### config.mk
export PLATFORM = asap7
export DESIGN_NAME = wb_skid_stage_reg
export DESIGN_NICKNAME = d
export VERILOG_FILES = /design/src/rtl/wb_skid_stage_reg.sv
export SDC_FILE = /design/constraint.sdc
export NUM_CORES = 1
export LEC_CHECK = 0
export ABC_AREA = 0
export BUFFER_PORTS_ARGS = -buffer_cell BUFx2_ASAP7_75t_R
export CORE_UTILIZATION = 58
export CORNER = BC
export DETAILED_ROUTE_END_ITERATION = 7
export PLACE_DENSITY = 0.83
export REMOVE_ABC_BUFFERS = 1
export SLEW_MARGIN = 40
export SYNTH_ARGS = -nofsm -noshare
export SYNTH_HDL_FRONTEND = slang
export SYNTH_SLANG_ARGS = --single-unit
### constraint.sdc
# times in ps, capacitances in fF
create_clock -name clk -period 550 [get_ports clk]
set_clock_uncertainty 10 [all_clocks]
set_input_delay 55 -clock clk [delete_from_list [all_inputs] [get_ports clk]]
set_output_delay 55 -clock clk [all_outputs]
set_load 2 [all_outputs]
### src/rtl/wb_skid_stage_reg.sv
// wb_skid_stage_reg -- multi-lane execute->writeback register, 2-entry skid, ROB-age selective flush
// Rev 1.0
`default_nettype none

module wb_skid_stage_reg #(
  parameter int WORD_SIZE     = 32,
  parameter int INSTR_TYPE_SZ = 4,
  parameter int ROB_ID_W      = 7,
  parameter int LANES         = 2
) (
  input  logic                              clk,
  input  logic                              reset,
  input  logic [LANES-1:0]                  in_valid,
  input  logic [LANES*INSTR_TYPE_SZ-1:0]    in_instruction_type,
  input  logic [LANES*WORD_SIZE-1:0]        in_pc,
  input  logic [LANES*WORD_SIZE-1:0]        in_result,
  input  logic [LANES*ROB_ID_W-1:0]         in_rob_id,
  output logic                              in_ready,
  output logic [LANES-1:0]                  out_valid,
  output logic [LANES*INSTR_TYPE_SZ-1:0]    out_instruction_type,
  output logic [LANES*WORD_SIZE-1:0]        out_pc,
  output logic [LANES*WORD_SIZE-1:0]        out_result,
  output logic [LANES*ROB_ID_W-1:0]         out_rob_id,
  input  logic                              out_ready,
  input  logic                              flush,
  input  logic [ROB_ID_W-1:0]               flush_rob_id,
  input  logic [ROB_ID_W-1:0]               rob_head
);

  localparam int TW = LANES * INSTR_TYPE_SZ;
  localparam int PW = LANES * WORD_SIZE;
  localparam int RW = LANES * ROB_ID_W;

  typedef enum logic [1:0] {
    ST_EMPTY = 2'd0,
    ST_ONE   = 2'd1,
    ST_FULL  = 2'd2
  } state_t;

  state_t           state_q, state_d;
  logic             in_ready_q, in_ready_d;

  logic [LANES-1:0] main_valid_q, main_valid_d;
  logic [TW-1:0]    main_type_q, main_type_d;
  logic [PW-1:0]    main_pc_q, main_pc_d;
  logic [PW-1:0]    main_result_q, main_result_d;
  logic [RW-1:0]    main_rob_q, main_rob_d;

  logic [LANES-1:0] skid_valid_q, skid_valid_d;
  logic [TW-1:0]    skid_type_q, skid_type_d;
  logic [PW-1:0]    skid_pc_q, skid_pc_d;
  logic [PW-1:0]    skid_result_q, skid_result_d;
  logic [RW-1:0]    skid_rob_q, skid_rob_d;

  logic             in_fire, out_fire;
  logic [LANES-1:0] kill_main, kill_skid, kill_in;
  logic [LANES-1:0] main_live, skid_live, in_live;

  // Ages are taken relative to rob_head; ROB_ID_W-bit truncation gives the modulo wrap.
  function automatic logic [LANES-1:0] kill_lanes(
    input logic [RW-1:0]       ids,
    input logic                fl,
    input logic [ROB_ID_W-1:0] fid,
    input logic [ROB_ID_W-1:0] head
  );
    logic [ROB_ID_W-1:0] age_f;
    logic [ROB_ID_W-1:0] age_l;
    kill_lanes = '0;
    age_f      = fid - head;
    for (int i = 0; i < LANES; i++) begin
      age_l         = ids[i*ROB_ID_W +: ROB_ID_W] - head;
      kill_lanes[i] = fl && (age_l > age_f);
    end
  endfunction

  always_comb begin
    in_fire   = in_ready_q & (|in_valid);
    out_fire  = (|main_valid_q) & out_ready;
    kill_main = kill_lanes(main_rob_q, flush, flush_rob_id, rob_head);
    kill_skid = kill_lanes(skid_rob_q, flush, flush_rob_id, rob_head);
    kill_in   = kill_lanes(in_rob_id,  flush, flush_rob_id, rob_head);

    // A presented bundle taken by writeback is gone even if flushed this cycle.
    main_live = out_fire ? '0 : (main_valid_q & ~kill_main);
    skid_live = skid_valid_q & ~kill_skid;
    in_live   = in_fire ? (in_valid & ~kill_in) : '0;

    main_valid_d  = main_valid_q;
    main_type_d   = main_type_q;
    main_pc_d     = main_pc_q;
    main_result_d = main_result_q;
    main_rob_d    = main_rob_q;
    skid_valid_d  = skid_valid_q;
    skid_type_d   = skid_type_q;
    skid_pc_d     = skid_pc_q;
    skid_result_d = skid_result_q;
    skid_rob_d    = skid_rob_q;

    // Surviving entries compact towards MAIN in arrival order: MAIN, SKID, incoming.
    if (|main_live) begin
      main_valid_d = main_live;
      if (|skid_live) begin
        skid_valid_d = skid_live;
      end else if (|in_live) begin
        skid_valid_d  = in_live;
        skid_type_d   = in_instruction_type;
        skid_pc_d     = in_pc;
        skid_result_d = in_result;
        skid_rob_d    = in_rob_id;
      end else begin
        skid_valid_d = '0;
      end
    end else if (|skid_live) begin
      main_valid_d  = skid_live;
      main_type_d   = skid_type_q;
      main_pc_d     = skid_pc_q;
      main_result_d = skid_result_q;
      main_rob_d    = skid_rob_q;
      if (|in_live) begin
        skid_valid_d  = in_live;
        skid_type_d   = in_instruction_type;
        skid_pc_d     = in_pc;
        skid_result_d = in_result;
        skid_rob_d    = in_rob_id;
      end else begin
        skid_valid_d = '0;
      end
    end else if (|in_live) begin
      main_valid_d  = in_live;
      main_type_d   = in_instruction_type;
      main_pc_d     = in_pc;
      main_result_d = in_result;
      main_rob_d    = in_rob_id;
      skid_valid_d  = '0;
    end else begin
      main_valid_d = '0;
      skid_valid_d = '0;
    end

    if (|skid_valid_d) begin
      state_d = ST_FULL;
    end else if (|main_valid_d) begin
      state_d = ST_ONE;
    end else begin
      state_d = ST_EMPTY;
    end
    in_ready_d = (state_d != ST_FULL);
  end

  always_ff @(posedge clk or negedge reset) begin
    if (!reset) begin
      state_q       <= ST_EMPTY;
      in_ready_q    <= 1'b1;
      main_valid_q  <= '0;
      main_type_q   <= '0;
      main_pc_q     <= '0;
      main_result_q <= '0;
      main_rob_q    <= '0;
      skid_valid_q  <= '0;
      skid_type_q   <= '0;
      skid_pc_q     <= '0;
      skid_result_q <= '0;
      skid_rob_q    <= '0;
    end else begin
      state_q       <= state_d;
      in_ready_q    <= in_ready_d;
      main_valid_q  <= main_valid_d;
      main_type_q   <= main_type_d;
      main_pc_q     <= main_pc_d;
      main_result_q <= main_result_d;
      main_rob_q    <= main_rob_d;
      skid_valid_q  <= skid_valid_d;
      skid_type_q   <= skid_type_d;
      skid_pc_q     <= skid_pc_d;
      skid_result_q <= skid_result_d;
      skid_rob_q    <= skid_rob_d;
    end
  end

  assign in_ready             = in_ready_q;
  assign out_valid            = main_valid_q;
  assign out_instruction_type = main_type_q;
  assign out_pc               = main_pc_q;
  assign out_result           = main_result_q;
  assign out_rob_id           = main_rob_q;

endmodule

`default_nettype wire

* After elaboration in Yosys (flattened, before gate mapping)
Cells that the tools add are included.
** Storage, ports and cells
- Flip-flop bits (word level) :: 305
- Bits of input ports :: 170
** Cells by class
- Add/subtract/negate cells :: 7
- Magnitude comparators :: 6
- Eq/ne operators :: 2
- Multiplexer cells :: 33
- Bitwise logic cells :: 9
- Reduce and logical (&&, ||, !) cells :: 17
** Operators with widths (count)
- 2-to-1 mux 64 bit :: 12
- 2-to-1 mux 14 bit :: 6
- subtractor 7 bit :: 7
- 2-to-1 mux 8 bit :: 6
- greater-than comparator 7 bit :: 6
- 2-to-1 mux 2 bit :: 8
- OR reduction 2 bit :: 7
- bitwise AND 2 bit :: 3
- logical AND 1 bit :: 6
- NOT 2 bit :: 3
- inequality test 2 bit, second input constant :: 2
- AND reduction 2 bit :: 2
- nonzero test 2 bit :: 2
- bitwise AND 1 bit :: 2
- 2-to-1 mux 1 bit :: 1
- NOT 1 bit :: 1

* Depth between registers and ports, before layout
Gate-level depths: netlist (run 1).
- Word-level depth :: 14
- Gate-level depth with buffers :: 22
- Depth with buffers taken out :: 17

* Worst setup path before layout (run 1)
Ideal clock, no wire load.
- Kind :: input -> register
- Start :: input rob_head[0]
- End :: register main_rob_q[11], in the netlist out_rob_id[11]
- Library setup time :: 5.8 ps
- Arrival :: 465.9 ps
- Data required time :: 534.2 ps
- Setup slack :: 68.3 ps
- Cell stages on the path :: 22
- Cell sequence :: BUFx3 BUFx2 AND2x2 FAx1 MAJx2 NAND2x1 OA21x2 INVx1 FAx1 XNOR2x2 XNOR2x2 INVx1 AND3x1 AO211x2 AO211x2 OA21x2 BUFx3 AND2x2 OAI21x1 BUFx2 BUFx2 AO32x1
** Between the ends
- Word-level cells in the longest chain between the ends :: 9
- Elaborated cells between the ends (all ways) :: 34
- Those cells by class :: add/sub (7); order compare (6); mux (3); bitwise (7); reduce/logical (11)
** Ends and longest elaborated chain
- from (decl) :: line 27 : input logic [ROB_ID_W-1:0] rob_head
- subtractor 7 bit, on equally long branches :: line 71, 69
- greater-than comparator 7 bit :: line 72 : kill_lanes[i] = fl && (age_l > age_f);
- logical AND 1 bit :: line 72
- NOT 2 bit, on equally long branches :: line 86, 84
- bitwise AND 2 bit, on equally long branches :: line 86, 84
- 2-to-1 mux 2 bit, on equally long branches :: line 86, 84
- OR reduction 2 bit, on equally long branches :: line 128, 100
- nonzero test 2 bit (no line) / NOT 1 bit (equally long branches)
- AND reduction 2 bit (no line)
- to (signal assigned) :: line 171 : main_rob_q <= main_rob_d;
- to (decl) :: line 47 : logic [RW-1:0] main_rob_q, main_rob_d;
Several ways; a longest one is shown, not always the timed one.
A chain may end at the register's enable or synchronous reset.

* Worst setup path in the final report (run 1)
- Start :: register main_rob_q[7], in the netlist out_rob_id[7]
- End :: register main_result_q[4], in the netlist out_result[4]
** Between the ends
- Word-level cells in the longest chain between the ends :: 9
** Ends and longest elaborated chain
- subtractor 7 bit :: line 71 : age_l = ids[i*ROB_ID_W +: ROB_ID_W] - head;
- greater-than comparator 7 bit :: line 72
- logical AND 1 bit :: line 72
- NOT 2 bit :: line 84 : main_live = out_fire ? '0 : (main_valid_q & ~kill_main);
- bitwise AND 2 bit :: line 84
- 2-to-1 mux 2 bit :: line 84
- OR reduction 2 bit :: line 100 : if (|main_live) begin
- NOT 1 bit (no line)
- AND reduction 2 bit (no line)
- to (signal assigned) :: line 170 : main_result_q <= main_result_d;
- to (decl) :: line 46 : logic [PW-1:0] main_result_q, main_result_d;
No other way between the ends.

==> impl_metrics.env, run 1 <==
export IMPL_finalWirelength_um=7060
export IMPL_cts_sinks=305
export IMPL_grt_overflow=0
export IMPL_crit_required_ps=607
export IMPL_start_kind="flip-flop"
export IMPL_cts_resized_gates=0
export IMPL_initial_utilization_pct=58.79
export IMPL_m3_length_um=3625
export IMPL_cts_buffers=37
export IMPL_netlist_area_um2=256.1
export IMPL_clockPowerShare_pct=11.7
export IMPL_synth_cell_types=43
export IMPL_m2_length_um=1979
export IMPL_die_width_um=23.01
export IMPL_nets=2745
export IMPL_drv_cap=0
export IMPL_rows=77
export IMPL_drt_iter0_drc=746
export IMPL_hold_ws_ps=3.547
export IMPL_syn_inst=1724
export IMPL_hold_path_class="in -> reg"
export IMPL_h_tree_depth=2
export IMPL_viasPerCell=7.921
export IMPL_final_cell_mix="626 x BUFx2, 331 x INVx1, 305 x DFFASRHQNx1, 305 x TIEHIx1, 182 x NAND2x1"
export IMPL_path_cells="AND2x2 -> FAx1 -> MAJx2 -> NAND2x1 -> OA21x2 -> INVx1 -> FAx1 -> XNOR2x2 -> XNOR2x2 -> INVx1 -> AND3x1 -> AO211x2 -> AO211x2 -> OA21x2 -> AND2x2 -> OAI21x1 -> BUFx6f -> AO32x1"
export IMPL_finalCriticalPeriod_ps=510.5
export IMPL_cp_slowest_stage_delay_ps=56
export IMPL_synthSimpleGateAreaFrac_pct=9.264
export IMPL_cts_root_buf="BUFx4"
export IMPL_p_leak_nw=141.4
export IMPL_ys_seq_area_share_pct=45.15
export IMPL_dr_wl_m4_um=1171
export IMPL_finalSetupViolCount=0
export IMPL_grt_pass1_wl_um=10580
export IMPL_clkTransAtPathRegs_ps=13
export IMPL_cp_max_fo=90
export IMPL_dp_hpwl_um=4222
export IMPL_slowest_stage="AO32x1"
export IMPL_antenna_cells=0
export IMPL_grt_usage_pct=15.28
export IMPL_yosysTopAreaCellShare_pct=45.15
export IMPL_synthToLayoutAreaGrowth_pct=25.31
export IMPL_gp_congestion=0.5815
export IMPL_irDropWorstVdd_mv=13.59
export IMPL_endpoint_kind="flip-flop"
export IMPL_vias=21700
export IMPL_yosys_top_cells_area="DFFASRHQNx1 45%, OAI22x1 8.7%, AO22x1 8.1%"
export IMPL_synth_compound_area_share_pct=29.18
export IMPL_slew_viol_final=0
export IMPL_pwr_share_comb_pct=59.7
export IMPL_yosys_most_used_dff="DFFASRHQNx1"
export IMPL_avgSynthCellArea_um2=0.1485
export IMPL_cts_tree="built"
export IMPL_synth_comb_area_leader="compound AO/OA/AOI/OAI gates"
export IMPL_ioPinCount=323
export IMPL_synth_warnings=1
export IMPL_antenna_left=0
export IMPL_setup_tns_ps=0
export IMPL_power_density_nw_per_um2=19190
export IMPL_wl_per_cell_um=2.577
export IMPL_final_common_cell="BUFx2"
export IMPL_grt_max_degree=130
export IMPL_max_freq_mhz=1959
export IMPL_hold_viol=0
export IMPL_post_route_period_util_pct=92.81
export IMPL_grt_pass1_vias=19920
export IMPL_final_layout_size_suffix_gt1_share_pct=33.91
export IMPL_synth_adder_area_share_pct=2.517
export IMPL_switching_share_pct=44.42
export IMPL_async_flop_share_pct=100.0
export IMPL_outcome="completed"
export IMPL_port_buffers=322
export IMPL_drc=0
export IMPL_firstDrtPassIters=6
export IMPL_insertion_delay_ps=76
export IMPL_dieArea_um2=529.5
export IMPL_rsz0062_at_grt="no"
export IMPL_arrival_ps=567
export IMPL_path_class="reg -> reg"
export IMPL_yosys_area_top_type="DFFASRHQNx1"
export IMPL_clk_path_buf_depth=3
export IMPL_relSlewSlack_pct=19.97
export IMPL_synth_seq_cells=305
export IMPL_power_frac_seq_pct=28.6
export IMPL_worst_pin_slew_ps=256.1
export IMPL_p_sw_mw=2.736
export IMPL_core_um2=435.6
export IMPL_internal_power_mw=3.423
export IMPL_die_h_um=23.01
export IMPL_synthXorXnorAreaFrac_pct=3.382
==> path summary, 6_finish.rpt <==
kind                               start                 to  slack, ps  cells past startpoint
max                        out_rob_id[7]      out_result[4]         40                     18
min                         in_rob_id[0]      skid_rob_q[0]          4                      4
max reg2reg                out_rob_id[7]      out_result[4]         40                     18
min reg2reg                skid_pc_q[32]      skid_pc_q[32]         29                      1
max in group asynchronous          reset           in_ready        355                      7
min in group asynchronous          reset  skid_result_q[35]         11                      5
==> critical path, delay by kind of cell, from the launching register on <==
kind                     cells  cell delay (ps)
AO/OA/AOI/OAI                6              146
XOR/XNOR                     2               53
adder cells (fa/ha/maj)      3               67
buffers and inverters        3               40
flip-flops                   1               45
AND/OR/NAND/NOR              4               68
==> state kept, by name, indices dropped and copies added (netlist names) <==
name and flops:
skid_valid_q 2, skid_pc_q 64, out_rob_id 14, skid_rob_q 14, out_valid 2, out_pc 64, out_instruction_type 8, in_ready 1
skid_result_q 64, skid_type_q 8, out_result 64
==> final cells by class <==
cell class / instances / area (um2)
tie: 305 / 13.34
clock inverter: 3 / 0.5395
multi-input combinational: 930 / 113.6
inverter: 333 / 14.62
clock buffer: 58 / 8.835
tap: 154 / 4.491
timing repair buffer: 652 / 49.79
sequential: 305 / 115.6
fill: 1863 / 114.7
==> cell families after synthesis <==
logic type	after synthesis
AO/OA/AOI/OAI	569
XOR/XNOR	54
adder cells (fa/ha/maj)	43
buffers and inverters	488
flip-flops	305
other	1
AND/OR/NAND/NOR	264
==> what timing repair did <==
item,in CTS,in global routing
endpoints found under the hold margin,300,37
hold buffers,288,4
setup buffers,0,0
==> Yosys cell counts (all sizes together), types with 4 or more instances <==
master	n
XNOR2	42
AOI22	6
INV	333
AO221	19
OAI22	153
AND3	20
NOR2	6
FA	11
BUF	155
AND2	27
OR3	7
AO21	26
AO211	8
OA21	11
XOR2	12
OA211	8
AOI21	10
NAND2	182
AO32	151
AO22	159
DFFASRHQN	305
NAND3	4
OAI21	7
MAJ	32
OR2	11
==> per-layer routing <==
metal	GRT usage, %	share of wire [%]
M2	33.97	28
M3	32.20	51
M5	3.601	4.0
M4	5.170	17
M6	0	0
M7	0.08441	0.057
==> stage by stage <==
step / cells / area (um2) / setup slack (ps) / utilization, % / power, mW
finish: 2740 / 320.9 / 39.54 / 73.66 / 6.159
floorplan: 1873 / 257.1 / -686.2 / - / 4.790
CTS: 2733 / 319.6 / 99.56 / 73.38 / 6.031
global placement: 2384 / 289.3 / 46.88 / 66.40 / 5.226
detailed placement: 2384 / 289.3 / 44.30 / 66.40 / 5.275
global route: 2740 / 320.9 / 48.31 / 73.66 / 6.307
==> power by group through the flow <==
stage	Sequential [mW]	Combinational [mW]	Clock, mW
floorplan	1.73	3.06	0
global placement	1.76	3.47	0
detailed placement	1.77	3.51	0
CTS	1.75	3.56	0.716
global route	1.78	3.78	0.748
finish	1.76	3.68	0.722
Note: power is estimated with default switching activity, not from simulation.
==> run 2: changes to the inputs <==
Settings changed: MAX_ROUTING_LAYER set to M5.
==> impl_metrics.env, run 2 (synthesis gave the netlist of run 1 again) <==
export IMPL_outcome="completed"
export IMPL_clkTransAtPathRegs_ps=13
export IMPL_min_from="in_rob_id[0]"
export IMPL_clockPowerShare_pct=11.7
export IMPL_rsz0062_at_grt="no"
export IMPL_dp_slack_ps=37.34
export IMPL_grt_usage_pct=20.62
export IMPL_finalSetupViolCount=0
export IMPL_final_area_um2=323.0
export IMPL_core_um2=435.6
export IMPL_final_cell_mix="622 x BUFx2, 331 x INVx1, 305 x DFFASRHQNx1, 305 x TIEHIx1, 182 x NAND2x1"
export IMPL_power_density_nw_per_um2=19330
export IMPL_antenna_cells=0
export IMPL_layout_setup_ws_ps=69.71
export IMPL_p_leak_nw=143.6
export IMPL_r2r_setup_slack_ps=70
export IMPL_dpl_cell_area_um2=291.7
export IMPL_p_sw_mw=2.743
export IMPL_utilization_pct=74.15
export IMPL_place_inst=2401
export IMPL_fillers=1881
export IMPL_seq_area_um2=115.6
export IMPL_dieArea_um2=529.5
export IMPL_hold_path_class="in -> reg"
export IMPL_hold_ws_ps=4.380
export IMPL_holdPathStages=4
export IMPL_final_layout_size_suffix_gt1_share_pct=34.32
export IMPL_postCtsHoldBufs=290
export IMPL_h_tree_depth=2
export IMPL_cts_sinks=305
export IMPL_layout_cells_non_filler=2756
export IMPL_hold_end="skid_rob_q[0]"
export IMPL_grt_pass1_vias=20360
export IMPL_antenna_left=0
export IMPL_die_h_um=23.01
export IMPL_drt_iter0_drc=623
export IMPL_cp_slowest_stage_delay_ps=48
export IMPL_multi_input_area_um2=113.6
export IMPL_gp_congestion=0.6376
export IMPL_timing_rr_end="out_pc[7]"
export IMPL_rows=77
export IMPL_port_buffers=322
export IMPL_nets=2761
export IMPL_start_kind="flip-flop"
export IMPL_slowest_stage="AO32x1"
export IMPL_cp_max_fo=75
export IMPL_relSlewSlack_pct=35.48
export IMPL_cts_tree="built"
export IMPL_r2r_start="out_rob_id[7]"
export IMPL_crit_cells=18
export IMPL_viasPerCell=7.847
export IMPL_cts_buffers=37
export IMPL_cp_num_buf_inv=3
export IMPL_clk_path_buf_depth=3
export IMPL_cts_setup_buffers=0
export IMPL_finalCriticalPeriod_ps=480.3
export IMPL_dp_hpwl_um=4378
export IMPL_hold_viol=0
export IMPL_insertion_delay_ps=74
export IMPL_arrival_ps=537
export IMPL_drv_cap=0
export IMPL_worst_pin_slew_ps=206.5
export IMPL_drc=0
export IMPL_path_cells="AND2x2 -> FAx1 -> MAJx2 -> NAND2x1 -> OA21x2 -> INVx1 -> FAx1 -> XNOR2x2 -> XNOR2x2 -> INVx1 -> AND3x1 -> AO211x2 -> AO211x2 -> OA21x2 -> AND2x2 -> OAI21x1 -> BUFx6f -> AO32x1"
export IMPL_cts_root_buf="BUFx4"
export IMPL_pwr_share_comb_pct=60.0
export IMPL_switching_share_pct=43.94
export IMPL_endpoint_kind="flip-flop"
export IMPL_power_total_mw=6.244
export IMPL_grt_overflow=0
export IMPL_slew_viol_final=0
export IMPL_synthToLayoutAreaGrowth_pct=26.13
export IMPL_power_frac_seq_pct=28.3
export IMPL_max_freq_mhz=2082
export IMPL_wl_per_cell_um=2.557
export IMPL_firstDrtPassIters=4
export IMPL_setup_tns_ps=0
export IMPL_finalWirelength_um=7047
export IMPL_final_common_cell="BUFx2"
export IMPL_die_width_um=23.01
export IMPL_ioPinCount=323
export IMPL_worst_r2r_cell_count=18
export IMPL_irDropWorstVdd_mv=12.17
export IMPL_initial_utilization_pct=58.79
export IMPL_critical_path_top_delay_family="compound AO/OA/AOI/OAI gates"
export IMPL_post_route_period_util_pct=87.33
export IMPL_cts_resized_gates=0
export IMPL_crit_required_ps=607
export IMPL_internal_power_mw=3.500
export IMPL_grt_max_degree=102
export IMPL_grt_pass1_wl_um=10920
export IMPL_vias=21630
export IMPL_path_class="reg -> reg"
## run 2: worst reg2reg max path, stage by stage (launching register included)
cell and delay, ps:
DFFASRHQNx1 46, AND2x2 18, FAx1 22, MAJx2 29
NAND2x1 8, OA21x2 17, INVx1 8, FAx1 17
XNOR2x2 26, XNOR2x2 27, INVx1 9, AND3x1 19
AO211x2 19, AO211x2 17, OA21x2 23, AND2x2 24
OAI21x1 17, BUFx6f 22, AO32x1 94
## run 2: layer usage
| metal | routed length, um | part of all wire (%) | global-route usage [%] |
|---|---|---|---|
| M4 | 1179 | 17 | 4.478 |
| M3 | 3556 | 50 | 33.31 |
| M2 | 2012 | 29 | 35.39 |
| M5 | 298 | 4.2 | 4.282 |
| M7 | 0 | 0 | - |
| M6 | 0 | 0 | - |
## run 2: how the worst max path moves through the flow
| stage | startpoint | to | slack (ps) |
|---|---|---|---|
| floorplan | flush_rob_id[0] | out_instruction_type[0] | -686 |
| global placement | rob_head[0] | skid_pc_q[46] | 41 |
| detailed placement | rob_head[0] | skid_result_q[18] | 37 |
| CTS | out_rob_id[7] | skid_result_q[18] | 92 |
| global route | out_rob_id[7] | out_result[43] | 64 |
| finish | out_rob_id[7] | out_pc[7] | 70 |
## run 2: final cells by class
class | instances | area share, %
clock buffer | 57 | 2.799
clock inverter | 4 | 0.09028
multi-input combinational | 930 | 35.18
sequential | 305 | 35.80
inverter | 333 | 4.528
timing repair buffer | 668 | 16.08
tie | 305 | 4.130
tap | 154 | 1.390
## run 2: power by group through the flow
stage / clock (mW) / sequential, mW / combinational (mW)
after floorplan: 0 / 1.73 / 3.06
after global placement: 0 / 1.76 / 3.56
after detailed placement: 0 / 1.77 / 3.61
after CTS: 0.728 / 1.75 / 3.66
after global routing: 0.758 / 1.78 / 3.87
final: 0.733 / 1.76 / 3.75
==> run 3: changes to the inputs <==
Settings changed: BUFFER_PORTS_ARGS -buffer_cell BUFx2_ASAP7_75t_R to -buffer_cell BUFx3_ASAP7_75t_R.
==> impl_metrics.env, run 3 (synthesis gave the netlist of run 1 again) <==
export IMPL_grt_overflow=0
export IMPL_crit_required_ps=605
export IMPL_finalCriticalPeriod_ps=482.5
export IMPL_seq_area_um2=115.6
export IMPL_drt_iter0_drc=580
export IMPL_max_freq_mhz=2072
export IMPL_dp_hpwl_um=4252
export IMPL_arrival_ps=538
export IMPL_insertion_delay_ps=74
export IMPL_grt_usage_pct=20.31
export IMPL_clkTransAtPathRegs_ps=12
export IMPL_dp_slack_ps=22.03
export IMPL_start_kind="flip-flop"
export IMPL_final_cell_mix="338 x BUFx3, 331 x INVx1, 308 x BUFx2"
export IMPL_hold_path_class="in -> reg"
export IMPL_antenna_left=0
export IMPL_cts_setup_buffers=0
export IMPL_drv_cap=0
export IMPL_synthToLayoutAreaGrowth_pct=27.97
export IMPL_finalSetupViolCount=0
export IMPL_relSlewSlack_pct=47.36
export IMPL_die_width_um=23.01
export IMPL_gp_congestion=0.6320
export IMPL_initial_utilization_pct=58.79
export IMPL_grt_max_degree=122
export IMPL_final_common_cell="BUFx3"
export IMPL_firstDrtPassIters=4
export IMPL_nets=2757
export IMPL_hold_viol=0
export IMPL_cts_sinks=305
export IMPL_irDropWorstVdd_mv=9.086
export IMPL_antenna_cells=0
export IMPL_ioPinCount=323
export IMPL_cts_buffers=37
export IMPL_p_leak_nw=150.7
export IMPL_worst_pin_slew_ps=168.4
export IMPL_cts_root_buf="BUFx4"
export IMPL_layout_setup_ws_ps=67.46
export IMPL_dieArea_um2=529.5
export IMPL_rsz0062_at_grt="no"
export IMPL_power_density_nw_per_um2=19210
export IMPL_cts_resized_gates=0
export IMPL_path_class="reg -> reg"
export IMPL_drc=0
export IMPL_cp_max_fo=58
export IMPL_cts_tree="built"
export IMPL_vias=21620
export IMPL_fillers=1803
export IMPL_die_h_um=23.01
export IMPL_slew_viol_final=0
export IMPL_clk_path_buf_depth=3
export IMPL_port_buffers=322
export IMPL_hold_ws_ps=5.296
export IMPL_viasPerCell=7.854
export IMPL_finalWirelength_um=7020
export IMPL_wl_per_cell_um=2.550
export IMPL_grt_pass1_vias=19760
export IMPL_multi_input_area_um2=113.6
export IMPL_grt_pass1_wl_um=10730
export IMPL_rows=77
export IMPL_outcome="completed"
export IMPL_h_tree_depth=2
export IMPL_post_route_period_util_pct=87.73
export IMPL_final_layout_size_suffix_gt1_share_pct=34.24
export IMPL_core_um2=435.6
export IMPL_endpoint_kind="flip-flop"
-- run 3: path summary, 6_finish.rpt --
check,start,to,slack (ps),cells past startpoint
worst max-delay path,out_rob_id[7],out_pc[44],67,19
max in group asynchronous,reset,skid_pc_q[51],408,6
min in group asynchronous,reset,skid_result_q[35],12,5
worst min register to register,skid_result_q[19],skid_result_q[19],29,1
worst min-delay path,in_rob_id[2],skid_rob_q[2],5,4
worst max register to register,out_rob_id[7],out_pc[44],67,19
-- run 3: report_power, final --
part           switching, mW  total, mW  internal, mW
sequential             0.274       1.76          1.49
clock                  0.311      0.723         0.412
combinational           2.16       3.81          1.65
total                   2.75       6.30          3.55
-- run 3: layout make-up --
type	instances	share of cell area, %
clock buffer	58	2.727
clock inverter	4	0.1023
inverter	333	4.463
multi-input combinational	930	34.68
sequential	305	35.28
tap	154	1.370
tie	305	4.071
timing repair buffer	664	17.31
-- run 3: repair_timing --
action,in CTS,in global routing
hold buffers,296,2
setup endpoints to repair,0,0
hold endpoints to repair,323,2
-- run 3: worst max-delay path: stages (launching register included) --
cell	delay [ps]
DFFASRHQNx1	46
AND2x2	18
FAx1	23
MAJx2	29
NAND2x1	8
OA21x2	16
INVx1	8
FAx1	18
XNOR2x2	26
XNOR2x2	27
INVx1	10
AND3x1	19
AO211x2	18
AO211x2	17
OA21x2	24
AND2x2	24
OAI21x1	16
BUFx6f	22
BUFx6f	31
AO32x1	28
-- run 3: routing by layer --
metal  GRT usage [%]  vias to the layer above  share of wire (%)  wire (um)
M7                 -                        -                  0          0
M6                 -                        0                  0          0
M5             3.661                        0                4.0        282
M4             5.083                      307                 17       1195
M3             32.67                     2421                 51       3558
M2             34.89                    11470                 28       1984
M1                 -                     7422                  -          -
-- run 3: metrics by stage --
stage / total power [mW] / instance area (um2) / TNS (ps) / util [%] / std cells
4_1_cts: 6.193 / 326.3 / 0 / 74.90 / 2747
6_report: 6.295 / 327.7 / 0 / 75.23 / 2753
2_1_floorplan: 4.790 / 257.1 / -192589 / - / 1873
3_5_place_dp: 5.428 / 295.4 / 0 / 67.82 / 2389
5_1_grt: 6.462 / 327.7 / 0 / 75.23 / 2753
3_3_place_gp: 5.378 / 294.8 / 0 / 67.67 / 2387
